===== config.mk =====
export PLATFORM = ihp-sg13g2
export DESIGN_NAME = line_burst_adaptor
export DESIGN_NICKNAME = d
export VERILOG_FILES = /design/src/rtl/line_burst_adaptor_pkg.sv /design/src/rtl/line_burst_adaptor_timeout.sv /design/src/rtl/line_burst_adaptor.sv
export SDC_FILE = /design/constraint.sdc
export NUM_CORES = 1
export LEC_CHECK = 0
export CAP_MARGIN = 15
export CELL_PAD_IN_SITES_DETAIL_PLACEMENT = 0
export CELL_PAD_IN_SITES_GLOBAL_PLACEMENT = 1
export CORE_MARGIN = 35
export CORE_UTILIZATION = 52
export CTS_CLUSTER_SIZE = 7
export DETAILED_ROUTE_END_ITERATION = 8
export DONT_BUFFER_PORTS = 1
export HOLD_SLACK_MARGIN = 0.05
export PLACE_DENSITY_LB_ADDON = 0.1
export SYNTH_ARGS = -nofsm -noshare
export SYNTH_HDL_FRONTEND = slang
export SYNTH_HIERARCHICAL = 1
export SYNTH_SLANG_ARGS = --single-unit

===== constraint.sdc =====
create_clock -name clk -period 14.5 [get_ports clk]
set_clock_uncertainty 0.1 [all_clocks]
set_input_delay 1.45 -clock clk [delete_from_list [all_inputs] [get_ports clk]]
set_output_delay 1.45 -clock clk [all_outputs]
set_load 0.02 [all_outputs]

===== src/rtl/line_burst_adaptor_pkg.sv =====
// line_burst_types: shared FSM state, beat count and beat index type for the line/burst adaptor
package line_burst_types;
  typedef enum logic [1:0] {IDLE, READ, WRITE, DONE} state_t;
  localparam int BEATS = 4;
  typedef logic [1:0] beat_t;
endpackage


===== src/rtl/line_burst_adaptor_timeout.sv =====
// burst_timeout_counter: counts stalled burst cycles and flags expiry (exists only with BURST_TIMEOUT_EN)
`ifdef BURST_TIMEOUT_EN
module burst_timeout_counter #(
  parameter int timeout_cycles = 255
) (
  input  logic clk,
  input  logic rst,
  input  logic en_i,
  input  logic hit_i,
  output logic expired_o
);
  logic [7:0] cnt_q, cnt_d;
  // restart on every beat response or whenever no burst is in flight
  always_comb begin
    cnt_d = (!en_i || hit_i) ? 8'd0 : cnt_q + 8'd1;
  end
  // stall count register
  always_ff @(posedge clk or posedge rst) begin
    if (rst) cnt_q <= '0;
    else cnt_q <= cnt_d;
  end
  assign expired_o = en_i && !hit_i && (cnt_q == 8'(timeout_cycles - 1));
endmodule
`endif


===== src/rtl/line_burst_adaptor.sv =====
// line_burst_adaptor: splits L2 line fills/writebacks into four bursts beats; optional abort via BURST_TIMEOUT_EN
module line_burst_adaptor
  import line_burst_types::*;
#(
  parameter int s_line         = 256,
  parameter int s_burst        = 64,
  parameter int timeout_cycles = 255
) (
  input  logic               clk,
  input  logic               rst,
  input  logic [31:0]        line_address_i,
  input  logic               line_read_i,
  input  logic               line_write_i,
  input  logic [s_line-1:0]  line_wdata_i,
  output logic [s_line-1:0]  line_rdata_o,
  output logic               line_resp_o,
  output logic [31:0]        burst_address_o,
  output logic               burst_read_o,
  output logic               burst_write_o,
  output logic [s_burst-1:0] burst_wdata_o,
  input  logic [s_burst-1:0] burst_rdata_i,
  input  logic               burst_resp_i
`ifdef BURST_TIMEOUT_EN
  ,
  output logic               timeout_err_o
`endif
);
  if (timeout_cycles < 1 || timeout_cycles > 255) begin : g_bad_timeout
    $error("timeout_cycles must fit the 8-bit stall counter");
  end
  state_t             state_q, state_d;
  beat_t              beat_q, beat_d;
  logic [31:0]        addr_q, addr_d;
  logic [s_line-1:0]  line_q, line_d;
  logic [s_line-1:0]  rdata_q, rdata_d;
  logic               expired;
  logic               active;
  assign active = (state_q == READ) || (state_q == WRITE);
`ifdef BURST_TIMEOUT_EN
  logic err_q, err_d;
  burst_timeout_counter #(.timeout_cycles(timeout_cycles)) u_timeout (
    .clk       (clk),
    .rst       (rst),
    .en_i      (active),
    .hit_i     (burst_resp_i),
    .expired_o (expired)
  );
  // the abort flag stays set until reset
  always_comb begin
    err_d = err_q || expired;
  end
  always_ff @(posedge clk or posedge rst) begin
    if (rst) err_q <= 1'b0;
    else err_q <= err_d;
  end
  assign timeout_err_o = err_q;
`else
  assign expired = 1'b0;
`endif
  // next state: accept requests in IDLE (write wins), advance beats on responses, hold during gaps
  always_comb begin
    state_d = state_q;
    beat_d  = beat_q;
    addr_d  = addr_q;
    line_d  = line_q;
    rdata_d = rdata_q;
    case (state_q)
      IDLE: if (line_write_i || line_read_i) begin
        state_d = line_write_i ? WRITE : READ;
        addr_d  = line_address_i & ~32'h1f;
        line_d  = line_wdata_i;
        beat_d  = '0;
      end
      READ, WRITE: if (burst_resp_i) begin
        if (state_q == READ) rdata_d[s_burst*beat_q +: s_burst] = burst_rdata_i;
        beat_d  = beat_q + beat_t'(1);
        state_d = (beat_q == beat_t'(BEATS - 1)) ? DONE : state_q;
      end else if (expired) state_d = DONE;
      default: state_d = IDLE;
    endcase
  end
  // state and datapath registers, all cleared asynchronously
  always_ff @(posedge clk or posedge rst) begin
    if (rst) begin
      state_q <= IDLE;
      beat_q  <= '0;
      addr_q  <= '0;
      line_q  <= '0;
      rdata_q <= '0;
    end else begin
      state_q <= state_d;
      beat_q  <= beat_d;
      addr_q  <= addr_d;
      line_q  <= line_d;
      rdata_q <= rdata_d;
    end
  end
  assign burst_read_o    = state_q == READ;
  assign burst_write_o   = state_q == WRITE;
  assign line_resp_o     = state_q == DONE;
  assign burst_address_o = addr_q;
  assign burst_wdata_o   = line_q[s_burst*beat_q +: s_burst];
  assign line_rdata_o    = rdata_q;
endmodule


==> results of run 1 <==
-- cells by family (layout without fill, tap and decap cells) --
| logic type | after synthesis | in the layout | synth area share (%) |
|---|---|---|---|
| AND/OR/NAND/NOR | 24 | 24 | 0.5948 |
| flip-flops | 543 | 543 | 64.12 |
| AO/OA/AOI/OAI | 6 | 6 | 0.1442 |
| buffers and inverters | 86 | 296 | 4.750 |
| other | 1 | 5 | 0.01749 |
| multiplexers | 604 | 604 | 30.37 |
-- synthesized netlist by cell type (2+ instances only) --
library cell	instances	area, sq um
nand2_1	2	14.52
nand3_1	2	18.14
inv_1	3	16.33
buf_8	47	1109
mux2_1	340	6169
buf_4	4	58.06
buf_16	14	635.0
dfrbpq_1	543	26600
nand2b_1	5	45.36
mux2_2	200	3992
mux4_1	64	2439
nor2b_1	3	27.22
buf_1	6	43.55
nor3_2	4	65.32
buf_2	12	108.9
and2_1	3	27.22
o21ai_1	3	27.22
-- power by group through the flow --
stage | Combinational, mW | Clock, mW | Sequential, mW
finish | 1.34 | 1.43 | 3.69
global route | 1.43 | 1.49 | 3.76
CTS | 1.35 | 1.44 | 3.70
detailed placement | 1.35 | 0 | 3.71
global placement | 1.33 | 0 | 3.71
floorplan | 1.25 | 0 | 3.55
-- final cells by class --
cell class	instances	area (sq um)
tie cells	5	36.29
flip-flops and latches	543	26600
fillers	3471	32480
clock buffers	98	4424
multi-input cells	634	12910
repair buffers	195	1415
inverters	3	16.33
-- final timing paths --
| check | cells past startpoint | start | end |
|---|---|---|---|
| worst max-delay path | 6 | beat_q[0] | burst_wdata_o[30] |
| worst min-delay path | 1 | line_q[17] | line_q[17] |
| worst max register to register | 9 | beat_q[0] | line_rdata_o[239] |
| worst min register to register | 1 | line_q[17] | line_q[17] |
| max in group asynchronous | 8 | rst | line_q[181] |
| min in group asynchronous | 1 | rst | line_rdata_o[74] |
-- state kept, by name, summed over array words and instances (netlist names) --
| signal | count |
|---|---|
| line_q | 256 |
| burst_address_o | 27 |
| line_rdata_o | 256 |
| beat_q | 2 |
| state_q | 2 |
-- worst register-to-register path: cells and delay by family (launching register included) --
kind                   cells  stage delay [ps]
AND/OR/NAND/NOR            2              430
multiplexers               1              220
flip-flops                 1              300
buffers and inverters      6             1500
-- stage by stage --
stage               utilization (%)  instances
floorplan                         -       1268
global placement              52.61       1380
detailed placement            52.61       1380
CTS                           58.29       1478
global route                  58.29       1478
finish                        58.29       1478
-- metal layers --
metal / track usage [%] / share of wire, % / wire (microns)
Metal5: 0 / 0.071 / 71
Metal4: 0 / 0.066 / 66
Metal2: 16.82 / 37 / 37150
Metal3: 23.09 / 63 / 63320
==> reports/qor.txt, run 1 <==
Tot Pwr -> 6.462 mW
Final instance area -> 45,400 sq um
Setup tns final -> 0 ps
GPL Wtd Cong -> 0.6715
DP HPWL -> 84,800 microns
VDD IR-drop max -> 0.001041 V
Max Root-Sink Buffers -> 3
Post-Place Worst Slack -> 10,730 ps
Worst-path maximum fanout -> 8
Switching power -> 1.606 mW
Placed inst area -> 40,970 sq um
I/O Buffers -> 0
Leakage power -> 2445 nW
Failing checks -> max-fanout violations
CTS tree -> done
Max-fanout violation count -> 1
Sequential element share of the synthesized area -> 64.12%
Ports -> 712
Critical Path Max Stage Delay -> 410 ps
Crit path buf inv count -> 5
Crit path capture type -> output pin
Vias/cell -> 7.300
CTS buffer count -> 95
CP cell instances -> buf_1 > buf_1 > buf_1 > buf_1 > buf_1 > mux4_1
Cells after Synth -> 1,264
Clk root buf -> buf_16
Worst Setup Start Kind -> flip-flop
Clock network power share -> 22.2%
Largest net degree at the start of global routing -> 17
Crit path arrival time -> 2510 ps
Synthesized area per cell -> 32.82 sq um
Shortest period the worst path allows -> 4056 ps
Flops & latches, synth -> 543
Core area -> 77,880 sq um
Vias -> 10,790
Worst-path clk slew -> 20 ps
Most frequent cells in the layout -> 543 x dfrbpq_1, 340 x mux2_1, 200 x mux2_2
Post-cts hold buffer count -> 0
Maxcap violations -> 0
Antenna-violating nets left -> 0
Setup repair bufs after CTS -> 0
Max transition margin -> 81.23%
Tot GR Track Use -> 10.18%
Routed WL -> 100,600 microns
Die height -> 352.5 microns
Setup violations, final -> 0
Max stage delay cell, worst path -> mux4_1
PwrDens -> 142.3 nW/um^2
Latest clock arrival within the worst-skew pair -> 320 ps
Sequential share of power -> 57.0%
Clock sinks -> 543
Vias in the first global route -> 12,665
Congestion Overflow GR -> 0
Share of cells above drive strength 1 -> 20.57%
N_diodes -> 0
Rows -> 73
CP delay by family, top -> buffers and inverters
RSZ-0062 raised after global routing -> no
Pre-Repair DR Iteration Count -> 4
Initial Utilization -> 53.27%
Layout area overhead -> 9.434%
Dominant synthesized flop cell -> dfrbpq_1
Yosys warning count -> 3
Pint -> 4.854 mW
CTS resizes -> 0
Well tap count -> 0
Die area -> 124,200 sq um
Max Slew Vio Count -> 0
CTS H-tree depth -> 4
Fin crit share -> 27.97%
FMAX -> 0.2465 GHz
DRC Markers -> 0
Status -> complete, but fails checks
Initial antenna violation count -> 0
Min-delay worst type -> reg -> reg
Combinational power share -> 20.8%
Nets@finish -> 1,834
Initial drt markers -> 385
WS Path Type -> reg -> out
Cell area after synthesis -> 41,480 sq um
CP Data Required Time -> 12,950 ps
Final Hold Vio Count -> 0
DR WL/cell -> 68.07 microns
Unique cell type count in the Yosys netlist -> 26
Die W -> 352.5 microns
Commonest non-fill, non-tap cell in the layout -> dfrbpq_1
Final setup margin -> 10,440 ps
Worst path most repeated cell -> buf_1
Worst-Margin Slew -> 470.6 ps
Sw Share -> 24.85%
Register-to-Register Setup Slack -> 11,830 ps
Hold Slack -> 213.2 ps
First-pass GRT wire length -> 131,700 microns
Power figures use the tool's default switching activity.
==> run 2, diff against run 1 <==
Settings changed: ABC_AREA from default to 1, CORE_UTILIZATION 52 to 46.
Clock period 14.5 ns to 3.41 ns, I/O delays scaled along.
==> reports/qor.txt, run 2 <==
Cell area after synthesis -> 42,220 sq um (was 41,480 sq um)
Failing checks -> max-fanout violations (unchanged)
Cells after Synth -> 1,768 (was 1,264)
Vias in the first global route -> 16,620 (was 12,665)
Crit path capture type -> output pin (unchanged)
Max transition margin -> 80.99% (was 81.23%)
Synth area leaders -> dfrbpq_1 63%, mux2_1 12%, a21oi_2 3.9%, buf_8 3.7%, nand2_1 3.7% (was dfrbpq_1 64%, mux2_1 15%, mux2_2 9.6%, mux4_1 5.9%, buf_8 2.7%)
Share of cells above drive strength 1 -> 14.59% (was 20.57%)
Layout Utilization -> 56.58% (was 58.29%)
RSZ-0062 raised after global routing -> no (unchanged)
Post-synthesis xor/xnor area fraction -> 0% (unchanged)
Clock sinks -> 543 (unchanged)
Layout filler cell count -> 4,428 (was 3,471)
Final Hold Vio Count -> 0 (unchanged)
Max-fanout violation count -> 1 (unchanged)
Initial drt markers -> 857 (was 385)
Layout area overhead -> 21.21% (was 9.434%)
Unique cell type count in the Yosys netlist -> 20 (was 26)
Die area -> 139,100 sq um (was 124,200 sq um)
CTS buffer count -> 95 (unchanged)
Clk root buf -> buf_16 (unchanged)
Max Slew Vio Count -> 0 (unchanged)
Setup violations, final -> 0 (unchanged)
Worst-path maximum fanout -> 8 (unchanged)
Initial Utilization -> 46.68% (was 53.27%)
Ports -> 712 (unchanged)
Compound-cell area share of the yosys netlist -> 10.30% (was 0.1442%)
Sequential element share of the synthesized area -> 63.01% (was 64.12%)
Routed WL -> 112,900 microns (was 100,600 microns)
Most frequent cells in the layout -> 543 x dfrbpq_1, 324 x dlygate4sd3_1, 283 x mux2_1 (was 543 x dfrbpq_1, 340 x mux2_1, 200 x mux2_2)
Maxcap violations -> 0 (unchanged)
Vias/cell -> 6.645 (was 7.300)
PwrDens -> 528.7 nW/um^2 (was 142.3 nW/um^2)
CP Data Required Time -> 2970 ps (was 12,950 ps)
Worst-path clk slew -> 20 ps (about the same)
N_diodes -> 0 (unchanged)
Flops & latches, synth -> 543 (unchanged)
Initial antenna violation count -> 0 (unchanged)
Area share of the largest cell type after synthesis -> 63.01% (was 64.12%)
Leakage power -> 2927 nW (was 2445 nW)
Commonest non-fill, non-tap cell in the layout -> dfrbpq_1 (unchanged)
Largest area contributor in the netlist -> dfrbpq_1 (unchanged)
Largest net degree at the start of global routing -> 17 (unchanged)
Vias -> 15,482 (was 10,790)
VDD IR-drop max -> 0.007880 V (was 0.001041 V)
Hold Slack -> 97.54 ps (was 213.2 ps)
Latest clock arrival within the worst-skew pair -> 330 ps (was 320 ps)
First-pass GRT wire length -> 153,600 microns (was 131,700 microns)
CTS tree -> done (unchanged)
DP HPWL -> 90,570 microns (was 84,800 microns)
Main combinational cell family by area after synthesis -> multiplexers (unchanged)
Antenna-violating nets left -> 0 (unchanged)
Shortest period the worst path allows -> 2385 ps
I/O Buffers -> 0 (unchanged)
Area of the multi-input gates -> 12,520 sq um (was 12,910 sq um)
DRC Markers -> 0 (unchanged)
Storage element area -> 26,600 sq um (unchanged)
FMAX -> 0.4193 GHz
WS Path Type -> reg -> out (unchanged)
Worst-Margin Slew -> 476.7 ps (was 470.6 ps)
Setup tns final -> 0 ps (unchanged)
Worst Setup Start Kind -> flip-flop (unchanged)
Congestion Overflow GR -> 0 (unchanged)
Most common cell in the synthesized netlist -> dfrbpq_1 (unchanged)
Yosys warning count -> 3 (unchanged)
Pre-Repair DR Iteration Count -> 4 (unchanged)
Nets@finish -> 2,686 (was 1,834)
GPL Wtd Cong -> 0.6313 (was 0.6715)
Mux cell area share after synthesis -> 12.16% (was 30.37%)
Well tap count -> 0 (unchanged)
Crit path arrival time -> 1940 ps (was 2510 ps)
Rows -> 79 (was 73)
CTS H-tree depth -> 4 (unchanged)
Die W -> 373.0 microns (was 352.5 microns)
Die height -> 373.0 microns (was 352.5 microns)
DR WL/cell -> 48.45 microns (was 68.07 microns)
Commonest cells post-synth -> 543 x dfrbpq_1, 283 x mux2_1, 213 x nand2_1, 130 x o21ai_1, 128 x a22oi_1 (was 543 x dfrbpq_1, 340 x mux2_1, 200 x mux2_2, 64 x mux4_1, 47 x buf_8)
Tot GR Track Use -> 10.21% (was 10.18%)
Dominant synthesized flop cell -> dfrbpq_1 (unchanged)
Core area -> 90,450 sq um (was 77,880 sq um)
Status -> complete, but fails checks (unchanged)
Min-delay worst type -> in -> reg (was reg -> reg)
Fin crit share -> 69.93%
Max Root-Sink Buffers -> 3 (unchanged)
Synthesized area per cell -> 23.88 sq um (was 32.82 sq um)
Post-synthesis simple-gate area fraction -> 7.177% (was 0.5948%)
run 2: cell types whose count changed after synthesis, sizes merged, moves of 4 or more:
cell and delta:
mux2 -257, nand2 +211, nor2 +135, a21oi +128, a22oi +127, o21ai +127
inv +70, mux4 -64, buf +41, nand2b -4, nor3 -4
run 2: timing repair:
item,CTS,global route
hold endpoints to repair,375,4
endpoints found under the setup margin,0,0
hold buffers,320,4
resized for setup,0,0
setup buffers,0,0
run 2: per-stage QoR:
step	instances	power [mW]	cell area, sq um	setup slack (ps)
floorplan	1772	19.25	42260	435.2
global placement	1908	20.66	41460	1303
detailed placement	1908	20.77	41460	1304
CTS	2326	27.16	51110	910.7
global route	2330	28.13	51180	754.9
finish	2330	27.06	51180	1025
run 2: path summary, 6_finish.rpt:
path	slack, ps	from	cells past startpoint	endpoint
max	1030	beat_q[0]	7	burst_wdata_o[52]
min	100	burst_rdata_i[9]	2	line_rdata_o[137]
max reg2reg	1500	state_q[0]	7	line_rdata_o[32]
min reg2reg	210	line_q[52]	1	line_q[52]
max in group asynchronous	1590	rst	7	line_q[89]
min in group asynchronous	530	rst	2	line_q[224]
run 2: power by group:
| part | total, mW | internal [mW] | switching, mW |
|---|---|---|---|
| clock network | 6.13 | 4.15 | 1.98 |
| logic | 5.26 | 2.55 | 2.71 |
| registers | 15.7 | 13.0 | 2.69 |
| total | 27.1 | 19.7 | 7.38 |
run 2: cells by family (layout without fill, tap and decap cells):
family,after synthesis,count (layout)
AO/OA/AOI/OAI,387,387
buffers and inverters,197,755
flip-flops,543,543
multiplexers,283,283
other,1,5
AND/OR/NAND/NOR,357,357
run 2: layout make-up:
class,count,area share [%]
Sequential cell,543,51.98
Timing Repair Buffer,584,14.05
Clock buffer,98,8.643
Inverter,73,0.8012
Multi-Input combinational cell,1027,24.46
Tie cell,5,0.07090
run 2: critical path: stages, from the launching register on:
cell and delay [ps]:
dfrbpq_1 210, nor2_2 170, buf_1 230, buf_1 260, buf_1 220, buf_1 210
a22oi_1 130, nand2_1 160
run 2: layer usage:
layer | vias to the layer above | wire length (microns) | global-route usage [%]
Metal5 | - | 170 | 0.05150
Metal4 | 6 | 2285 | 0.2141
Metal3 | 257 | 54340 | 17.66
Metal2 | 7542 | 56090 | 23.43
Metal1 | 7677 | - | -
==> run 3, diff against run 2 <==
Settings changed: ABC_AREA 1 to 0, CORE_UTILIZATION 46 to 52.
Clock period 3.41 ns to 2.4 ns, I/O delays scaled along.
==> reports/qor.txt, run 3 (synthesis gave the netlist of run 1 again) <==
Crit path buf inv count -> 4 (unchanged)
Die height -> 352.5 microns (was 373.0 microns)
Max Slew Vio Count -> 0 (unchanged)
Vias -> 12,712 (was 15,482)
N_diodes -> 0 (unchanged)
Tot GR Track Use -> 10.86% (was 10.21%)
CP delay by family, top -> buffers and inverters (unchanged)
Most frequent cells in the layout -> 543 x dfrbpq_1, 352 x dlygate4sd3_1, 340 x mux2_1 (was 543 x dfrbpq_1, 324 x dlygate4sd3_1, 283 x mux2_1)
Max-fanout violation count -> 1 (unchanged)
Shortest period the worst path allows -> 2187 ps
First-pass GRT wire length -> 143,000 microns (was 153,600 microns)
Setup repair bufs after CTS -> 0 (unchanged)
Worst Hold Path Cells -> 3 (was 2)
Crit path arrival time -> 1850 ps (was 1940 ps)
Worst r2r path cells -> 7 (unchanged)
Clk root buf -> buf_16 (unchanged)
Layout Cells excl Fill -> 1,861 (was 2,330)
Core area -> 77,880 sq um (was 90,450 sq um)
Crit path capture type -> output pin (unchanged)
Ports -> 712 (unchanged)
Worst Setup Start Kind -> flip-flop (unchanged)
Worst Min Path Start -> line_read_i (was burst_rdata_i[9])
CP cell instances -> buf_8 > buf_1 > buf_1 > buf_1 > mux4_1 (was nor2_2 > buf_1 > buf_1 > buf_1 > buf_1 > a22oi_1 > nand2_1)
Initial Utilization -> 53.27% (was 46.68%)
CTS H-tree depth -> 4 (unchanged)
Final Hold Vio Count -> 0 (unchanged)
DP HPWL -> 86,170 microns (was 90,570 microns)
Congestion Overflow GR -> 0 (unchanged)
WS Path Type -> reg -> out (unchanged)
Metal3 GRT Util -> 23.23% (was 17.66%)
VDD IR-drop max -> 0.01468 V (was 0.007880 V)
Routed WL -> 109,300 microns (was 112,900 microns)
Max stage delay cell, worst path -> buf_1 (unchanged)
Metal2 GRT Util -> 19.67% (was 23.43%)
Rows -> 73 (was 79)
Worst-path clk slew -> 20 ps (about the same)
Layout area overhead -> 24.13% (was 21.21%)
Antenna-violating nets left -> 0 (unchanged)
Fin crit share -> 91.13%
CTS tree -> done (unchanged)
Final setup margin -> 213.0 ps (was 1025 ps)
Placed Instances -> 1,411 (was 1,908)
Max transition margin -> 79.28% (was 80.99%)
Register-to-Register Setup Slack -> 540 ps (was 1500 ps)
Clock sinks -> 543 (unchanged)
Vias in the first global route -> 14,524 (was 16,620)
GR peak layer -> Metal3 (was Metal2)
CTS buffer count -> 95 (unchanged)
Reg2reg end -> line_q[87] (was line_rdata_o[32])
Latest clock arrival within the worst-skew pair -> 320 ps (was 330 ps)
Die W -> 352.5 microns (was 373.0 microns)
Tot Pwr -> 39.83 mW (was 27.06 mW)
Status -> complete, but fails checks (unchanged)
Post-Place Worst Slack -> 557.4 ps (was 1304 ps)
I/O Buffers -> 0 (unchanged)
Post-cts hold buffer count -> 303 (was 320)
Commonest non-fill, non-tap cell in the layout -> dfrbpq_1 (unchanged)
DR WL/cell -> 58.76 microns (was 48.45 microns)
Vias/cell -> 6.831 (was 6.645)
CTS resizes -> 0 (unchanged)
Min-delay worst type -> in -> reg (unchanged)
DRC Markers -> 0 (unchanged)
Maxcap violations -> 0 (unchanged)
Initial drt markers -> 581 (was 857)
Setup violations, final -> 0 (unchanged)
PwrDens -> 773.5 nW/um^2 (was 528.7 nW/um^2)
Global-route Metal4 utilization -> 0% (was 0.2141%)
RSZ-0062 raised after global routing -> no (unchanged)
Worst-Margin Slew -> 519.6 ps (was 476.7 ps)
GPL Wtd Cong -> 0.6750 (was 0.6313)
Worst path most repeated cell -> buf_1 (unchanged)
Critical Path Max Stage Delay -> 350 ps (was 260 ps)
Max Root-Sink Buffers -> 3 (unchanged)
Share of cells above drive strength 1 -> 17.89% (was 14.59%)
Reg-to-Reg Start -> state_q[1] (was state_q[0])
Failing checks -> max-fanout violations (unchanged)
Die area -> 124,200 sq um (was 139,100 sq um)
FMAX -> 0.4572 GHz
Nets@finish -> 2,217 (was 2,686)
Pre-Repair DR Iteration Count -> 4 (unchanged)
CP Data Required Time -> 2060 ps (was 2970 ps)
Setup tns final -> 0 ps (unchanged)
Largest net degree at the start of global routing -> 17 (unchanged)
Worst-path maximum fanout -> 8 (unchanged)
Endpoint, Worst Hold -> beat_q[1] (was line_rdata_o[137])
Well tap count -> 0 (unchanged)
Leakage power -> 2214 nW (was 2927 nW)
Initial antenna violation count -> 2 (was 0)
Hold Slack -> 109.0 ps (was 97.54 ps)
==> run 3: cell type report <==
cell class | count | area [sq um]
fill | 2998 | 26390
sequential | 543 | 26600
multi-input combinational | 634 | 12910
inverter | 3 | 29.03
timing repair buffer | 578 | 7499
tie | 5 | 36.29
clock buffer | 98 | 4424
==> run 3: worst register-to-register path, delay by kind of cell (launching register included) <==
kind | cells | stage delay (ps)
buffers and inverters | 4 | 840
DFF | 1 | 210
muxes | 1 | 230
and+or+nand+nor | 2 | 350
==> run 3: worst max path at each step <==
stage          startpoint           endpoint  cells after the start
2_1_floorplan         rst          beat_q[0]                      1
5_1_grt         beat_q[0]  burst_wdata_o[27]                      5
3_3_place_gp    beat_q[0]  burst_wdata_o[22]                      5
4_1_cts         beat_q[0]  burst_wdata_o[22]                      5
6_report        beat_q[0]  burst_wdata_o[27]                      5
3_5_place_dp    beat_q[0]  burst_wdata_o[27]                      5
==> run 3: per-layer routing <==
metal   routed length (microns)  part of all wire (%)  up-vias
Metal1                        -                     -     6351
Metal2                    45070                    41     6244
Metal3                    63650                    58      113
Metal4                      596                  0.55        4
Metal5                       36                 0.033        -
==> run 3: report_power, final <==
part           switching, mW  internal, mW
Sequential              3.85          18.5
Combinational           3.48          5.29
Clock                   2.79          5.89
==> run 3: stage by stage <==
stage                     utilization [%]  instance area, sq um
after floorplan                         -                 41530
after detailed placement            53.06                 41320
final                               66.12                 51490
after global placement              53.06                 41320
after CTS                           65.09                 50690
after global routing                66.12                 51490
